`config.mk`:
```
export PLATFORM = ihp-sg13g2
export DESIGN_NAME = bram_port_arbiter
export DESIGN_NICKNAME = d
export VERILOG_FILES = /design/src/rtl/bram_port_arbiter.sv
export SDC_FILE = /design/constraint.sdc
export NUM_CORES = 1
export LEC_CHECK = 0
export ABC_AREA = 1
export BUFFER_PORTS_ARGS = -buffer_cell sg13g2_buf_2
export CORE_MARGIN = 24
export CORE_UTILIZATION = 35
export CTS_BUF_LIST = sg13g2_buf_4 sg13g2_buf_8
export CTS_CLUSTER_SIZE = 7
export DETAILED_ROUTE_END_ITERATION = 7
export GPL_TIMING_DRIVEN = 0
export PLACE_DENSITY = 0.94
export REMOVE_ABC_BUFFERS = 1
export SYNTH_ARGS = -nofsm -noshare
export SYNTH_HDL_FRONTEND = slang
export SYNTH_SLANG_ARGS = --single-unit
```
`constraint.sdc`:
```
create_clock -name CLK -period 2.4 [get_ports CLK]
set_clock_uncertainty 0.2 [all_clocks]
set_input_delay 0.48 -clock CLK [delete_from_list [all_inputs] [get_ports CLK]]
set_output_delay 0.48 -clock CLK [all_outputs]
set_load 0.05 [all_outputs]
```
`src/rtl/bram_port_arbiter.sv`:
```
// Round-robin arbiter sharing one 32-bit block RAM port among NUM_REQ requesters.
// One transfer per cycle; read data is steered back via a one-hot pending flag.
module bram_port_arbiter #(
  parameter int NUM_REQ    = 4,
  parameter int ADDR_WIDTH = 15
) (
  input  logic                          CLK,
  input  logic                          RST,
  input  logic [NUM_REQ-1:0]            REQ_VALID,
  output logic [NUM_REQ-1:0]            REQ_READY,
  input  logic [NUM_REQ*ADDR_WIDTH-1:0] REQ_ADDR,
  input  logic [NUM_REQ*32-1:0]         REQ_WDATA,
  input  logic [NUM_REQ*4-1:0]          REQ_WE,
  output logic [NUM_REQ-1:0]            RSP_VALID,
  output logic [31:0]                   RSP_DATA,
  output logic [ADDR_WIDTH-1:0]         RAM_ADDR,
  output logic [31:0]                   RAM_DI,
  output logic [3:0]                    RAM_WE,
  output logic                          RAM_EN,
  input  logic [31:0]                   RAM_DO
);

  localparam int PW = (NUM_REQ > 1) ? $clog2(NUM_REQ) : 1;

  logic [PW-1:0]         r_ptr;
  logic [NUM_REQ-1:0]    r_rd_pend;

  logic [ADDR_WIDTH-1:0] w_addr  [NUM_REQ];
  logic [31:0]           w_wdata [NUM_REQ];
  logic [3:0]            w_we    [NUM_REQ];
  logic [PW-1:0]         w_win;
  logic                  w_any;
  logic                  w_xfer;
  logic [PW-1:0]         w_sel;
  logic [PW-1:0]         w_ptr_next;

  generate
    for (genvar gi = 0; gi < NUM_REQ; gi++) begin : g_slice
      assign w_addr[gi]  = REQ_ADDR[gi*ADDR_WIDTH +: ADDR_WIDTH];
      assign w_wdata[gi] = REQ_WDATA[gi*32 +: 32];
      assign w_we[gi]    = REQ_WE[gi*4 +: 4];
    end
  endgenerate

  function automatic logic [PW-1:0] f_wrap(input logic [PW-1:0] base, input int k);
    int s;
    s = int'(base) + k;
    if (s >= NUM_REQ) s = s - NUM_REQ;
    return PW'(s);
  endfunction

  // Scan from the farthest offset down so the candidate closest to r_ptr wins.
  always_comb begin
    w_win = r_ptr;
    w_any = 1'b0;
    for (int k = NUM_REQ - 1; k >= 0; k--) begin
      if (REQ_VALID[f_wrap(r_ptr, k)]) begin
        w_any = 1'b1;
        w_win = f_wrap(r_ptr, k);
      end
    end
  end

  assign w_xfer     = w_any & ~RST;
  assign w_sel      = w_xfer ? w_win : r_ptr;
  assign w_ptr_next = (w_win == PW'(NUM_REQ - 1)) ? '0 : w_win + 1'b1;

  always_comb begin
    REQ_READY = '0;
    if (w_xfer) REQ_READY[w_win] = 1'b1;
  end

  // Idle cycles keep address/data parked on the r_ptr slice to cut toggling.
  assign RAM_EN   = w_xfer;
  assign RAM_ADDR = w_addr[w_sel];
  assign RAM_DI   = w_wdata[w_sel];
  assign RAM_WE   = w_xfer ? w_we[w_win] : 4'b0000;

  always_ff @(posedge CLK) begin
    if (RST) begin
      r_ptr     <= '0;
      r_rd_pend <= '0;
    end else if (w_xfer) begin
      r_ptr     <= w_ptr_next;
      r_rd_pend <= '0;
      if (w_we[w_win] == 4'b0000) r_rd_pend[w_win] <= 1'b1;
    end else begin
      r_rd_pend <= '0;
    end
  end

  assign RSP_VALID = RST ? '0 : r_rd_pend;
  assign RSP_DATA  = RAM_DO;

endmodule
```
==> results of run 1 <==
report_power, final:
group	switching (uW)	internal, uW
clock	21.6	45.4
sequential	11.3	158
combinational	2100	1890
total	2140	2090
layout make-up:
| type | instances | area share [%] |
|---|---|---|
| clock buffer | 3 | 0.493 |
| tie | 6 | 0.493 |
| sequential | 6 | 3.37 |
| inverter | 18 | 1.77 |
| multi-input combinational | 333 | 36.4 |
| timing repair buffer | 368 | 57.4 |
cells in the mapped netlist:
cell type | n | area [um2]
a21oi_1 | 94 | 853
a21oi_2 | 2 | 29.0
a221oi_1 | 1 | 14.5
a22oi_1 | 48 | 521
and2_1 | 1 | 9.07
buf_1 | 37 | 269
buf_2 | 19 | 172
buf_8 | 8 | 189
dfrbpq_1 | 6 | 294
inv_1 | 16 | 87.1
inv_2 | 2 | 14.5
nand2_1 | 130 | 943
nand2_2 | 8 | 87.1
nand3_1 | 5 | 45.4
nor2_1 | 24 | 174
nor2_2 | 1 | 10.9
nor2b_1 | 4 | 36.3
nor2b_2 | 1 | 12.7
nor3_1 | 5 | 45.4
o21ai_1 | 7 | 63.5
tiehi | 1 | 7.26
xnor2_1 | 1 | 14.5
xor2_1 | 1 | 14.5
through the flow:
step	utilization, %	hold slack (ns)	worst slack [ns]	total power, uW
floorplan	-	0.303	-1.43	1680
global placement	53.4	0.352	-1.92	2340
detailed placement	56.7	0.353	-0.827	2470
CTS	74.6	0.301	-0.0803	3650
global route	82.0	0.318	-0.274	4400
finish	82.0	0.313	-0.199	4230
repair_timing:
action | 4_1_cts | 5_1_grt
pin swaps | 37 | 43
gates resized for setup | 259 | 80
endpoints found under the setup margin | 53 | 54
setup buffers | 31 | 21
metal layers:
metal   part of all wire [%]  wire [um]  track usage, %
Metal5                  0.69        184           0.405
Metal4                    11       2800           0.692
Metal3                    39      10500            18.3
Metal2                    49      13100            34.3
sequential cells by signal, summed over array words and instances, names as in the netlist:
register	count
r_ptr	2
r_rd_pend	4
kinds of logic after synthesis:
family | Yosys count | synth area share (%)
AND/OR/NAND/NOR | 179 | 34.9
AO/OA/AOI/OAI | 152 | 37.9
buffers and inverters | 82 | 18.7
flip-flops | 6 | 7.52
XOR/XNOR | 2 | 0.743
other | 1 | 0.186
worst max-delay path, delay by kind of cell:
kind            cells  cell delay, ns
compound gates      3            0.34
buf+inv             8            0.56
simple gates        8            0.51
worst max-delay path by stage:
| stage | startpoint | endpoint | slack (ns) |
|---|---|---|---|
| after global routing | REQ_VALID[3] | RAM_DI[30] | -0.27 |
| after detailed placement | r_ptr[0]$_SDFFE_PP0P_ | RAM_DI[30] | -0.83 |
| after global placement | REQ_VALID[3] | RAM_DI[30] | -1.92 |
| final | REQ_VALID[3] | RAM_DI[11] | -0.20 |
| after floorplan | REQ_VALID[1] | RAM_ADDR[0] | -1.43 |
| after CTS | REQ_VALID[3] | RAM_DI[30] | -0.08 |
==> flow_summary.toml, run 1 <==
[worst_setup_path]
cp_data_arrival_time_ns = 1.92
worstReg2RegEnd = "r_rd_pend[0]$_SDFF_PP0_"
r2r-start = "r_ptr[0]$_SDFFE_PP0P_"
reg2reg_depth = 19
crit_required_ns = 1.72
crit_type = "input pin to primary output"
r2r_slack_ns = 0.36
worstPathCellList = "buf_16 > inv_4 > nand2_2 > nand2_2 > nand2_2 > nand2_2 > nor2b_2 > nand2_2 > nand2_2 > nand2_2 > a21oi_2 > buf_8 > inv_8 > buf_16 > buf_16 > buf_8 > a21oi_1 > a22oi_1 > buf_4"
worstPathMaxFanout = 5
cp_slowest_cell = "a21oi_2"
cp_common_cell = "nand2_2"
cp_slowest_stage_delay_ns = 0.15
crit_path_start_kind = "input pin"
endpoint_kind = "primary output"

[timing]
setup_viol = 52
finalCritPeriodShare_pct = 108
drv_slew = 0
setup_ws_ns = -0.199
tns_ns = -7.07
fin_crit_ns = 2.60
tightest_slew_ns = 0.189
rsz0062_at_grt = "yes"
fmax_mhz = 385
max-slew-margin-rel_pct = 92.4
drv_fanout = 0
hold_viol = 0

[finish]
drive_above_1_share_pct = 59.1
multiInputGateArea_um2 = 3220
register_area_um2 = 298
final_cell_mix = "buf_2, nand2_1, buf_8"
nets = 978
mostFrequentLayoutCell = "buf_2"
fillers = 394
final_area_um2 = 8830
diodes = 0
finalNonFillerCells = 734
area_delta_synth_final_pct = 126

[placed_design]
dp_hpwl_um = 18500
port_buffers = 269
place.gp.congestion = 0.642
dp_cells = 681
place_area_um2 = 6110

[synth]
synth_area_um2 = 3910
synth_cell_type_count = 23
ys_ff_latch = 6
syn_inst = 422
ys_seq_area_share_pct = 7.52
synth.avg_cell_area_um2 = 9.26
yosys_warnings = 1

[worst_hold_path]
hold_end = "r_ptr[1]$_SDFFE_PP0P_"
worstHoldStart = "RST"
worstHoldPathCells = 2
hold_path_class = "input pin to register"

[clock_tree]
clk_pin_slew_ns = 0.03
htreeDepth = 1
cts_tree = "done"
cts.sink_count = 6
clock_latency_ns = 0.15
cts_buffers = 3
hold_buffers = 0
clock-root-buffer = "buf_4"
clockBufferDepth = 2

[floorplanning]
dieArea_um2 = 23600
rows = 27
die_h_um = 154
fp.coreArea_um2 = 10800
tapCellCount = 0
start_util_pct = 36.3
die_w_um = 154
io_pins = 334

[global_routing]
antenna_found_initial = 0
gr-total-overflow = 0
grt_pass1_wl_um = 33600
grt_max_degree = 9
grt_pass1_vias = 4089
track_usage_pct = 13.0

[route]
drtIter0Drc = 735
wire_per_inst_um = 36.2
drt_wl_total_um = 26500
num_vias = 4683
drt-pass1-iter-count = 5
drc = 0
vias_per_cell = 6.38
drtAntennaViolNets = 0

[power]
power_per_cell_area_nw_per_um2 = 479
irDropWorstVdd_v = 0.0122
p_leak_uw = 0.248

[status]
status = "finished, violations left"
violations = "setup timing"

[run]
maxCapViolations = 0
No activity file was read; power rests on OpenSTA's default activity.
==> run 2: changes to the inputs <==
Settings changed: CORE_ASPECT_RATIO set to 1.4.
==> run 2 against run 1 <==
The run still ends with setup timing unresolved; first-iteration DRC count is 3.3% higher; highest routed layer unchanged; global-route usage up 1.5 points; core utilization up 5.1 points; sequential cell count unchanged; clock power rose by 14%; non-clock buffer count increased by 17.
==> flow_summary.toml, run 2 (synthesized netlist as in run 1, its figures left out) <==
[global_routing]
grt_max_degree = 9
grt_pass1_wl_um = 37100
grt_pass1_vias = 4315
track_usage_pct = 14.5
gr-total-overflow = 0
antenna_found_initial = 0

[worst_setup_path]
endpoint_kind = "primary output"
cp_data_arrival_time_ns = 1.98
cp_num_buf_inv = 7
crit_required_ns = 1.72
worstPathCellList = "buf_16 > inv_8 > nor2_2 > nor2_2 > nand2_2 > buf_2 > nand2_2 > nor2b_2 > nand2_2 > nand2_2 > nand2_2 > a21oi_2 > buf_8 > inv_8 > buf_1 > a21oi_1 > a22oi_1 > buf_8"
worstPathMaxFanout = 5
crit_path_start_kind = "input pin"
crit_type = "input pin to primary output"
cp_slowest_cell = "a21oi_1"
cp_slowest_stage_delay_ns = 0.15
cp_common_cell = "nand2_2"
critical_path.top_delay_family = "buffers and inverters"

[timing]
tns_ns = -10.02
rsz0062_at_grt = "yes"
fmax_mhz = 375
timing.hold.ws_ns = 0.306
tightest_slew_ns = 0.189
fin_crit_ns = 2.66
drv_fanout = 0
max-slew-margin-rel_pct = 92.5
setup_ws_ns = -0.264
finalCritPeriodShare_pct = 111
drv_slew = 0
setup_viol = 56
hold_viol = 0

[floorplanning]
rows = 32
die_w_um = 137
dieArea_um2 = 23800
tapCellCount = 0
io_pins = 334
start_util_pct = 36.2
fp.coreArea_um2 = 10800
die_h_um = 173

[finish]
diodes = 0
largest_registers = "r_rd_pend (4), r_ptr (2)"
nets = 995
largest_register_ffs = 4
drive_above_1_share_pct = 63.5
final_cell_mix = "buf_2, nand2_1, a21oi_2, buf_8, buf_1"
mostFrequentLayoutCell = "buf_2"
fillers = 337
final_area_um2 = 9410
area_delta_synth_final_pct = 141
regMostFlops = "r_rd_pend"

[route]
drt_wl_total_um = 30800
dr_wl_metal4_um = 4540
vias_per_cell = 6.71
drtIter0Drc = 759
drtAntennaViolNets = 0
drt-pass1-iter-count = 5
wl_metal2_um = 14200
drc = 0
num_vias = 5041
route.metal3.wl_um = 11800
wire_per_inst_um = 41.1

[run]
maxCapViolations = 0

[placed_design]
place.gp.congestion = 0.640
place_area_um2 = 6130
port_buffers = 269
dp_hpwl_um = 19000

[status]
violations = "setup timing"
status = "finished, violations left"

[power]
p_leak_uw = 0.229
irDropWorstVdd_v = 0.00521
power_per_cell_area_nw_per_um2 = 505
power_uw = 4750

[clock_tree]
cts_tree = "done"
htreeDepth = 1
cts_buffers = 3
clockBufferDepth = 2
clock_latency_ns = 0.16
cts.sink_count = 6
clk_pin_slew_ns = 0.04
hold_buffers = 0
clock-root-buffer = "buf_4"

[worst_hold_path]
hold_path_class = "input pin to register"
[run 2: layout make-up]
class,instances,area (um2),area share (%)
repair buffers,385,5430,57.7
clock buffers,3,43.5,0.463
flip-flops and latches,6,296,3.14
multi-input cells,333,3440,36.6
inverters,18,156,1.66
tie cells,6,43.5,0.463
[run 2: what timing repair did]
item	in CTS	in global routing
resized for setup	289	117
setup buffers	33	38
pin swaps	42	91
endpoints found under the setup margin	53	53
endpoints found under the hold margin	0	0
[run 2: metal layers]
layer | GRT usage [%] | share of wire [%]
Metal2 | 38.1 | 46
Metal3 | 20.1 | 38
Metal4 | 1.65 | 15
Metal5 | 0.475 | 0.81
[run 2: where the power goes]
| part | internal, uW | switching [uW] |
|---|---|---|
| Clock | 45.7 | 31.0 |
| Combinational | 2180 | 2330 |
| Sequential | 157 | 12.3 |
[run 2: worst reg2reg max path, stage delays in order, from the launching register on]
cell and delay, ns:
dfrbpq_2 0.20, buf_8 0.09, inv_4 0.04, nand2_2 0.04
nand2_2 0.08, buf_1 0.09, nand2_1 0.05, nand2_2 0.07
nor2b_2 0.08, nand2_2 0.07, buf_2 0.09, nand2_2 0.03
nand2_2 0.12, buf_2 0.12, nand2_2 0.06, o21ai_1 0.10
nor2_2 0.10, buf_1 0.09, buf_1 0.06, buf_1 0.06
buf_1 0.06, buf_1 0.06, buf_1 0.07, buf_1 0.08
nand2_2 0.10, nor3_1 0.13
[run 2: final timing paths]
| path | startpoint | to | slack [ns] | depth (start not counted) |
|---|---|---|---|---|
| max | REQ_VALID[1] | RAM_DI[23] | -0.26 | 18 |
| min | RST | r_ptr[1]$_SDFFE_PP0P_ | 0.31 | 2 |
| max reg2reg | r_ptr[0]$_SDFFE_PP0P_ | r_rd_pend[3]$_SDFF_PP0_ | -0.10 | 25 |
| min reg2reg | r_ptr[0]$_SDFFE_PP0P_ | r_ptr[0]$_SDFFE_PP0P_ | 0.40 | 4 |
[run 2: stage by stage]
stage	util, %	setup WS, ns	instances
final	87.1	-0.264	751
after global routing	87.1	-0.351	751
after CTS	77.4	-0.143	715
after detailed placement	56.7	-0.811	683
after global placement	53.3	-1.92	632
after floorplan	-	-1.43	363
